File: src/rtl/register_bank.sv
// register_bank: small CPU-style register file with instruction register, program counter,
// general registers with two combinational read ports, an output register with a
// valid/ack handshake and sticky overrun status, and carry/zero flags.
//
// Optional feature macro: REGISTER_BANK_ZERO_FLAG_EN
//   defined   -> flag_zero latches (dbus == 0) on assert_e
//   undefined -> o_flag_zero is tied to 0
//
// Ports:
//   i_clk                   rising-edge clock for all state
//   i_reset                 synchronous active-high reset, overrides all other inputs
//   i_load_ir               capture i_dbus into ir (ir clears otherwise)
//   i_load_pc, i_jump       both high: pc <= i_abus
//   i_immediate             pc increment request (lower priority than jump)
//   i_load_en, i_load_sel   write i_dbus to general register i_load_sel
//   i_do_out, i_q_ack       output register load / consumer acknowledge
//   i_assert_e, i_carry     flag update strobe and carry-in
//   i_dbus, i_abus          data and address buses
//   i_rd_a_sel, i_rd_b_sel  read-port selects
//   o_ir, o_pc, o_qreg      registered state
//   o_rd_a, o_rd_b          combinational reads (0 for selects >= NREG)
//   o_q_valid, o_q_overrun  output handshake status
//   o_flag_carry, o_flag_zero  registered flags
module register_bank #(
   parameter int unsigned WIDTH = 8,
   parameter int unsigned NREG  = 4,
   // Must be at least ceil(log2(NREG)).
   parameter int unsigned SELW  = 2
) (
   input  logic             i_clk,
   input  logic             i_reset,
   input  logic             i_load_ir,
   input  logic             i_load_pc,
   input  logic             i_jump,
   input  logic             i_immediate,
   input  logic             i_load_en,
   input  logic [SELW-1:0]  i_load_sel,
   input  logic             i_do_out,
   input  logic             i_q_ack,
   input  logic             i_assert_e,
   input  logic             i_carry,
   input  logic [WIDTH-1:0] i_dbus,
   input  logic [WIDTH-1:0] i_abus,
   input  logic [SELW-1:0]  i_rd_a_sel,
   input  logic [SELW-1:0]  i_rd_b_sel,
   output logic [WIDTH-1:0] o_ir,
   output logic [WIDTH-1:0] o_pc,
   output logic [WIDTH-1:0] o_qreg,
   output logic [WIDTH-1:0] o_rd_a,
   output logic [WIDTH-1:0] o_rd_b,
   output logic             o_q_valid,
   output logic             o_q_overrun,
   output logic             o_flag_carry,
   output logic             o_flag_zero
);

   logic [WIDTH-1:0] r_ir;
   logic [WIDTH-1:0] r_pc;
   logic [WIDTH-1:0] r_qreg;
   logic [WIDTH-1:0] r_gpr [NREG];
   logic             r_q_valid;
   logic             r_q_overrun;
   logic             r_flag_carry;

   always_ff @(posedge i_clk) begin
      if (i_reset) begin
         r_ir         <= '0;
         r_pc         <= '0;
         r_qreg       <= '0;
         r_q_valid    <= 1'b0;
         r_q_overrun  <= 1'b0;
         r_flag_carry <= 1'b0;
         for (int unsigned k = 0; k < NREG; k++) begin
            r_gpr[k] <= '0;
         end
      end else begin
         r_ir <= i_load_ir ? i_dbus : '0;

         if (i_load_pc && i_jump) begin
            r_pc <= i_abus;
         end else if (i_immediate) begin
            r_pc <= r_pc + WIDTH'(1);
         end

         // Selects that match no register (>= NREG) simply write nothing.
         for (int unsigned k = 0; k < NREG; k++) begin
            if (i_load_en && (i_load_sel == SELW'(k))) begin
               r_gpr[k] <= i_dbus;
            end
         end

         if (i_do_out) begin
            r_qreg    <= i_dbus;
            r_q_valid <= 1'b1;
            // A simultaneous ack consumes the old value, so that is not an overrun.
            if (r_q_valid && !i_q_ack) begin
               r_q_overrun <= 1'b1;
            end
         end else if (i_q_ack) begin
            r_q_valid <= 1'b0;
         end

         if (i_assert_e) begin
            r_flag_carry <= i_carry;
         end
      end
   end

`ifdef REGISTER_BANK_ZERO_FLAG_EN
   logic r_flag_zero;

   always_ff @(posedge i_clk) begin
      if (i_reset) begin
         r_flag_zero <= 1'b0;
      end else if (i_assert_e) begin
         r_flag_zero <= (i_dbus == '0);
      end
   end

   assign o_flag_zero = r_flag_zero;
`else
   assign o_flag_zero = 1'b0;
`endif

   // Reads see registered contents only; a same-cycle write is not bypassed.
   always_comb begin
      o_rd_a = '0;
      o_rd_b = '0;
      for (int unsigned k = 0; k < NREG; k++) begin
         if (i_rd_a_sel == SELW'(k)) begin
            o_rd_a = r_gpr[k];
         end
         if (i_rd_b_sel == SELW'(k)) begin
            o_rd_b = r_gpr[k];
         end
      end
   end

   assign o_ir         = r_ir;
   assign o_pc         = r_pc;
   assign o_qreg       = r_qreg;
   assign o_q_valid    = r_q_valid;
   assign o_q_overrun  = r_q_overrun;
   assign o_flag_carry = r_flag_carry;

endmodule

File: config.mk
export PLATFORM = ihp-sg13g2
export DESIGN_NAME = register_bank
export DESIGN_NICKNAME = d
export VERILOG_FILES = /design/src/rtl/register_bank.sv
export SDC_FILE = /design/constraint.sdc
export NUM_CORES = 1
export LEC_CHECK = 0
export BUFFER_PORTS_ARGS = -buffer_cell sg13g2_buf_2
export CAP_MARGIN = 0
export CORE_MARGIN = 30
export CORE_UTILIZATION = 54
export DETAILED_ROUTE_END_ITERATION = 8
export PLACE_DENSITY = 0.82
export SLEW_MARGIN = 20
export SYNTH_ARGS = -nofsm -noshare
export SYNTH_HDL_FRONTEND = slang
export SYNTH_SLANG_ARGS = --single-unit
File: constraint.sdc
create_clock -name i_clk -period 1.2 [get_ports i_clk]
set_input_delay 0.24 -clock i_clk [delete_from_list [all_inputs] [get_ports i_clk]]
set_output_delay 0.24 -clock i_clk [all_outputs]
set_load 0.02 [all_outputs]
* Word level (Yosys, flattened, before mapping)
Memories as Yosys holds them, arrays and structs flattened.
Index checks and enable logic that the tools add are counted.
** Operators by class
- Add/sub/neg operators :: 1
- Eq/ne operators :: 9
- Bitwise operators :: 5
- Reductions and logical operators :: 14
- Mux-type cells :: 30
** Operators with widths (count)
- 8-bit 2-to-1 mux :: 14
- 1-bit 2-to-1 mux :: 16
- 2-bit equality test, second input constant :: 6
- 8-bit by 1-bit adder with 8-bit output, second input constant :: 1
- 2-bit by 1-bit equality test with 1-bit output, second input constant :: 3
- 1-bit logical AND :: 6
- 2-bit zero test :: 3
- 1-bit OR :: 4
- 2-bit nonzero test :: 2
- 2-bit AND reduction :: 1
- 2-bit OR reduction :: 1
- 1-bit zero test :: 1
- 1-bit NOT :: 1
** Storage, ports and cells
- Memories kept :: 1
- Register bits :: 27
- Output and inout port bits :: 44
- Logic and storage cells :: 66
- RAM bits :: 32
** Memory list
- r_gpr :: words 4, bits a word 8, read ports 4, clocked after memory_dff 0, wr ports 4, RTL line 60 : logic [WIDTH-1:0] r_gpr [NREG];

* Depth between registers and ports, before layout
Gate-level depths: netlist of the first run.
- Word-level depth :: 6
- Gate-level depth with buffers :: 7
- Gate-level depth less buffers :: 4

* Worst setup path after synthesis of the first run
OpenSTA, ideal clock, no wires.
- Kind :: input -> output
- Start point :: in i_rd_a_sel[1]
- End point :: out o_rd_a[2]
- Setup slack :: 0.201 ns
- Data arrival time :: 0.759 ns
- Buffers on the path :: 1
- Cell stages on the path :: 2
- Required time :: 0.960 ns
- Path through :: buf_1 mux4_1
** On the way
- Cells in the longest elaborated chain, start to end :: 5
- Elaborated cells on any way between the ends :: 8
- Classes of those cells :: eq/ne (3); mux (4); reduce/logical (1)
** RTL lines
- start, declared :: RTL line 44 : input logic [SELW-1:0] i_rd_a_sel,
- 2-bit zero test :: RTL line 130 : if (i_rd_a_sel == SELW'(k)) begin
- 8-bit 2-to-1 mux (3 in series) :: RTL line 130
- 8-bit 2-to-1 mux (*) :: RTL line 130
- end, declared :: RTL line 49 : output logic [WIDTH-1:0] o_rd_a,
Every way passes the cells marked *; elsewhere a longest branch is shown, timed or not.

==> results of run 1 <==
-- registers in the layout, summed over array words and instances (netlist names) --
signal and flops:
r_gpr 32, o_ir 8, o_flag_carry 1, o_q_valid 1, o_pc 8, o_q_overrun 1, o_qreg 8
-- cell families (layout without fill, tap and decap cells) --
family	Yosys count	after routing	share of synthesized area
AOI/OAI and AO/OA	37	37	0.0626
muxes	32	32	0.168
buffers and inverters	21	117	0.0379
DFF	59	59	0.539
and+or+nand+nor	107	107	0.171
xor gates and xnor gates	7	7	0.0190
other	2	60	0.00271
-- synth_stat cells --
master	n	area share
a21oi_1	15	0.025
and2_1	10	0.017
and3_1	2	0.0047
and4_1	1	0.0027
buf_1	11	0.015
buf_2	4	0.0068
buf_8	3	0.013
dfrbpq_1	59	0.54
inv_1	3	0.0030
mux2_1	16	0.054
mux4_1	16	0.11
nand2_1	44	0.060
nand2_2	2	0.0041
nand2b_1	9	0.015
nand3_1	2	0.0034
nand3b_1	1	0.0024
nand4_1	2	0.0041
nor2_1	8	0.011
nor2_2	1	0.0020
nor2b_1	19	0.032
nor3_1	4	0.0068
nor4_1	1	0.0020
nor4_2	1	0.0041
o21ai_1	22	0.037
tiehi	1	0.0014
tielo	1	0.0014
xnor2_1	3	0.0081
xor2_1	4	0.011
-- worst min path at each step --
stage | from | end | slack [ns] | cells past startpoint
final | i_carry | o_flag_carry | 0.08 | 3
after global routing | i_carry | o_flag_carry | 0.06 | 3
after floorplan | r_gpr[0][6] | r_gpr[0][6] | 0.28 | 2
after global placement | o_q_overrun | o_q_overrun | 0.27 | 2
after CTS | i_carry | o_flag_carry | 0.07 | 3
after detailed placement | o_q_overrun | o_q_overrun | 0.29 | 2
-- worst register-to-register path: stages, from the launching register on --
cell,delay [ns]
dfrbpq_1,0.24
nand4_1,0.20
nor2_1,0.14
and4_1,0.19
nor4_1,0.05
-- cell type report --
class / instances / area, um2
tie cells: 60 / 435
multi-input cells: 183 / 2250
repair buffers: 92 / 816
fillers: 460 / 2930
clock buffers: 17 / 392
inverters: 3 / 16.3
clock inverters: 5 / 27.2
flip-flops and latches: 59 / 2890
-- power groups by stage --
| stage | clock [mW] | sequential, mW | combinational (mW) |
|---|---|---|---|
| 2_1_floorplan | 0 | 2.84 | 0.230 |
| 3_3_place_gp | 0 | 2.82 | 0.390 |
| 3_5_place_dp | 0 | 2.83 | 0.398 |
| 4_1_cts | 1.60 | 2.80 | 0.400 |
| 5_1_grt | 1.68 | 2.81 | 0.433 |
| 6_report | 1.57 | 2.80 | 0.398 |
-- metal layers --
layer,part of all wire,vias up,wire length [um]
Metal3,0.40,46,4430
Metal1,-,1220,-
Metal5,0,-,0
Metal2,0.58,980,6540
Metal4,0.022,0,243
==> impl_metrics.toml, run 1 <==
[power]
p_switching_mw = 0.801
p_leak_nw = 222
internal_power_mw = 3.97
powerDensity_mw_per_mm2 = 698
p_clk_frac = 0.329
switching_share = 0.168
ir_drop_mv = 4.99
seq_power_share = 0.587
comb_power_share = 0.083
power_mw = 4.77

[floorplanning]
nWellTaps = 0
dieArea_mm2 = 0.0255
die_y_um = 160
ioPinCount = 77
core-area_mm2 = 0.00977
start_util = 0.549
die_w_um = 160
rows = 26

[cells_and_area]
final_nets = 449
n_antenna_cell = 0
final_util = 0.700
final_common_cell = "buf_2"
stdcell_count = 419
stdcell_area_mm2 = 0.00683
drive_gt1_frac = 0.239
area_growth_pct = 27.4
final_cell_mix = "buf_2 (78), dfrbpq_1 (59), tiehi (59), nand2_1 (44), o21ai_1 (22)"

[critical_path]
start_kind = "flip-flop"
cp_slowest_cell = "mux4_1"
worst-path-buf-inv = 1
arrival_ns = 0.84
crit_path_max_incr_delay_ns = 0.20
startpoint = "r_gpr[3][5]"
cp.required_ns = 0.96
worst_r2r_path_depth = 4
cp-endpoint = "o_rd_b[5]"
r2r-end = "o_pc[7]"
r2r_slack_ns = 0.26
reg2reg_from = "o_pc[2]"
cp.depth = 2
crit_type = "flip-flop to output pin"
path_max_fanout = 3
cp-end-kind = "output pin"
cp_top_family = "multiplexers"
cp_cell_sequence = "mux4_1, buf_2"

[grt]
top_usage_layer = "Metal2"
antenna_found_initial = 0
overflow = 0
grt_max_degree = 17
use_metal2 = 0.164
track_usage = 0.0601
grtUsagemetal4 = 0
grt_pass1_vias = 2310
grt_pass1_wl_mm = 16.7
use_metal3 = 0.0857

[detailed_routing]
vias = 2246
drtIter0Drc = 158
via_per_inst = 5.36
routed_wl_mm = 11.2
drtPass1Iterations = 4
ant_nets = 0
route.detailed.drc = 0
post_drt_wl_per_cell_um = 26.7

[clock_network]
cts_inserted_buffers = 17
cts_setup_buffers = 0
cts.sinks = 59
htree_levels = 4
path_clk_slew_ns = 0.03
cts_resized = 0
clk_latency_ns = 0.33
cts_hold_buffers = 0
clk_path_buf_depth = 2
cts_root_buf = "buf_4"
cts_tree = "built"

[sta]
post-route-period-util = 0.897
fin_setup_tns_ns = 0
holdWs_ns = 0.0783
tightest_slew_ns = 0.304
finalMaxSlewViolations = 0
fin_crit_ns = 1.08
fmax_mhz = 929
setup_ws_ns = 0.123
rsz0062_at_grt = "false"
finalSetupViolCount = 0
slew-limit-headroom = 0.879
fin_skew_ns = 0.00315
hold_viol_final = 0
drv_fanout = 1

[logic_synthesis]
ys_types = 28
synth_warnings = 1
postSynthCellCount = 265
syn_avg_cell_area_um2 = 20.2
syn_area_mm2 = 0.00536
synth_seq_cells = 59
synth-seq-area-share = 0.539

[min_path]
min_path_type = "primary input to flip-flop"

[place]
post-place-cells = 397
place.gp.congestion = 0.537
dpl_cell_area_mm2 = 0.00641
post-place-ws_ns = 0.121
dp_hpwl_mm = 8.80
io_buffers = 75

[status]
violations = "fanout limit"
status = "finished with violations"

[job]
cap_violations = 0
No activity file was read; power rests on OpenSTA's default activity.
==> run 2: changes to the inputs <==
--- a/config.mk
+++ b/config.mk
@@ -7,10 +7,12 @@
 export LEC_CHECK = 0
 export BUFFER_PORTS_ARGS = -buffer_cell sg13g2_buf_2
 export CAP_MARGIN = 0
+export CORE_ASPECT_RATIO = 2
 export CORE_MARGIN = 30
-export CORE_UTILIZATION = 54
+export CORE_UTILIZATION = 55
+export CTS_BUF_LIST = sg13g2_buf_8
 export DETAILED_ROUTE_END_ITERATION = 8
-export PLACE_DENSITY = 0.82
+export PLACE_DENSITY = 0.83
 export SLEW_MARGIN = 20
 export SYNTH_ARGS = -nofsm -noshare
 export SYNTH_HDL_FRONTEND = slang
==> run 2 against run 1 <==
Net effect: the run still ends with fanout limit unresolved; power grew 0.53%; die area is 1.7% higher; non-clock buffer count unchanged; setup slack improved by 0.014 ns; largest cell class unchanged; largest power group unchanged.
==> impl_metrics.toml, run 2 (synthesized netlist as in run 1, its figures left out) <==
[status]
status = "finished with violations"
violations = "fanout limit"

[sta]
tightest_slew_ns = 0.310
slew-limit-headroom = 0.876
fmax_mhz = 941
finalSetupViolCount = 0
drv_fanout = 1
post-route-period-util = 0.886
rsz0062_at_grt = "false"
finalMaxSlewViolations = 0
fin_setup_tns_ns = 0
setup_ws_ns = 0.137
hold_viol_final = 0
fin_crit_ns = 1.06
fin_skew_ns = 0.00180

[grt]
grt_pass1_wl_mm = 17.0
overflow = 0
track_usage = 0.0622
grt_pass1_vias = 2322
grt_max_degree = 17
antenna_found_initial = 0

[critical_path]
cpMostUsedCell = "buf_2"
worst-path-buf-inv = 2
startpoint = "i_rd_a_sel[0]"
arrival_ns = 0.82
cp_cell_sequence = "buf_2, mux4_1, buf_2"
start_kind = "primary input"
crit_path_max_incr_delay_ns = 0.28
reg2reg_from = "o_pc[1]"
cp_top_family = "buffers and inverters"
cp-end-kind = "output pin"
cp_slowest_cell = "mux4_1"
cp.required_ns = 0.96
crit_type = "primary input to output pin"
path_max_fanout = 8

[clock_network]
cts_tree = "built"
cts_hold_buffers = 0
htree_levels = 4
cts_setup_buffers = 0
cts.sinks = 59
path_clk_slew_ns = 0.03
cts_resized = 0
clk_latency_ns = 0.22
clk_path_buf_depth = 2
cts_root_buf = "buf_8"
cts_inserted_buffers = 17

[job]
cap_violations = 0

[detailed_routing]
post_drt_wl_per_cell_um = 27.3
route.detailed.drc = 0
drtPass1Iterations = 4
drtIter0Drc = 134
vias = 2326
ant_nets = 0
via_per_inst = 5.55
routed_wl_mm = 11.5

[cells_and_area]
multiInputGateArea_mm2 = 0.00225
n_antenna_cell = 0
largest_register = "r_gpr"
final_common_cell = "buf_2"
drive_gt1_frac = 0.234
final_cell_mix = "buf_2 (76), dfrbpq_1 (59), tiehi (59), nand2_1 (44), o21ai_1 (22)"
n_fill_cell = 433
area_growth_pct = 27.5
largest_reg_flops = 32
final_nets = 449
seqCellArea_mm2 = 0.00289

[floorplanning]
ioPinCount = 77
dieArea_mm2 = 0.0259
rows = 36
die_w_um = 130
nWellTaps = 0
core-area_mm2 = 0.00941
start_util = 0.570
die_y_um = 200

[power]
p_leak_nw = 203
powerDensity_mw_per_mm2 = 701
ir_drop_mv = 13.4
power_mw = 4.79

[place]
dp_hpwl_mm = 9.31
place.gp.congestion = 0.555
io_buffers = 75
post-place-ws_ns = 0.102

[min_path]
min_path_type = "primary input to flip-flop"
hold_path_startpoint = "i_carry"
run 2: cell count changes in the layout (fill, tap and decap cells not counted):
cell and change:
buf_2 -2, buf_8 +1, buf_4 -1, buf_1 +2
run 2: worst paths after layout:
kind | cells after the start | to | slack (ns)
max reg2reg | 4 | o_pc[5] | 0.22
max | 3 | o_rd_a[4] | 0.14
min | 3 | o_flag_carry | 0.19
min reg2reg | 2 | o_q_overrun | 0.28
run 2: through the flow:
step	util	hold slack, ns	instance area [um2]	instances
after CTS	0.727	0.184	6840	419
after detailed placement	0.681	0.277	6410	397
after global placement	0.681	0.273	6410	397
after floorplan	-	0.281	5780	323
final	0.727	0.194	6840	419
after global routing	0.727	0.175	6840	419
run 2: power breakdown:
group          switching, mW  internal (mW)  total [mW]
Combinational          0.209          0.190       0.399
Clock                  0.552           1.04        1.59
Sequential            0.0383           2.77        2.81
run 2: layer usage:
| layer | share of wire | routed length, um | vias to the layer above | GRT usage |
|---|---|---|---|---|
| Metal2 | 0.57 | 6540 | 1030 | 0.176 |
| Metal4 | 0.056 | 641 | 0 | 0.00449 |
| Metal5 | 0 | 0 | - | 0 |
| Metal3 | 0.37 | 4270 | 67 | 0.0818 |
| Metal1 | - | - | 1229 | - |
run 2: final cells by class:
class                      count  share of cell area
multi-input combinational    183               0.330
inverter                       3             0.00239
tie                           60              0.0637
timing repair buffer          92               0.119
clock inverter                 5             0.00398
clock buffer                  17              0.0587
sequential                    59               0.423
run 2: worst register-to-register path, stage by stage, from the launching register on:
cell,delay (ns)
dfrbpq_1,0.22
and3_1,0.20
nand4_1,0.19
xor2_1,0.15
a21oi_1,0.09
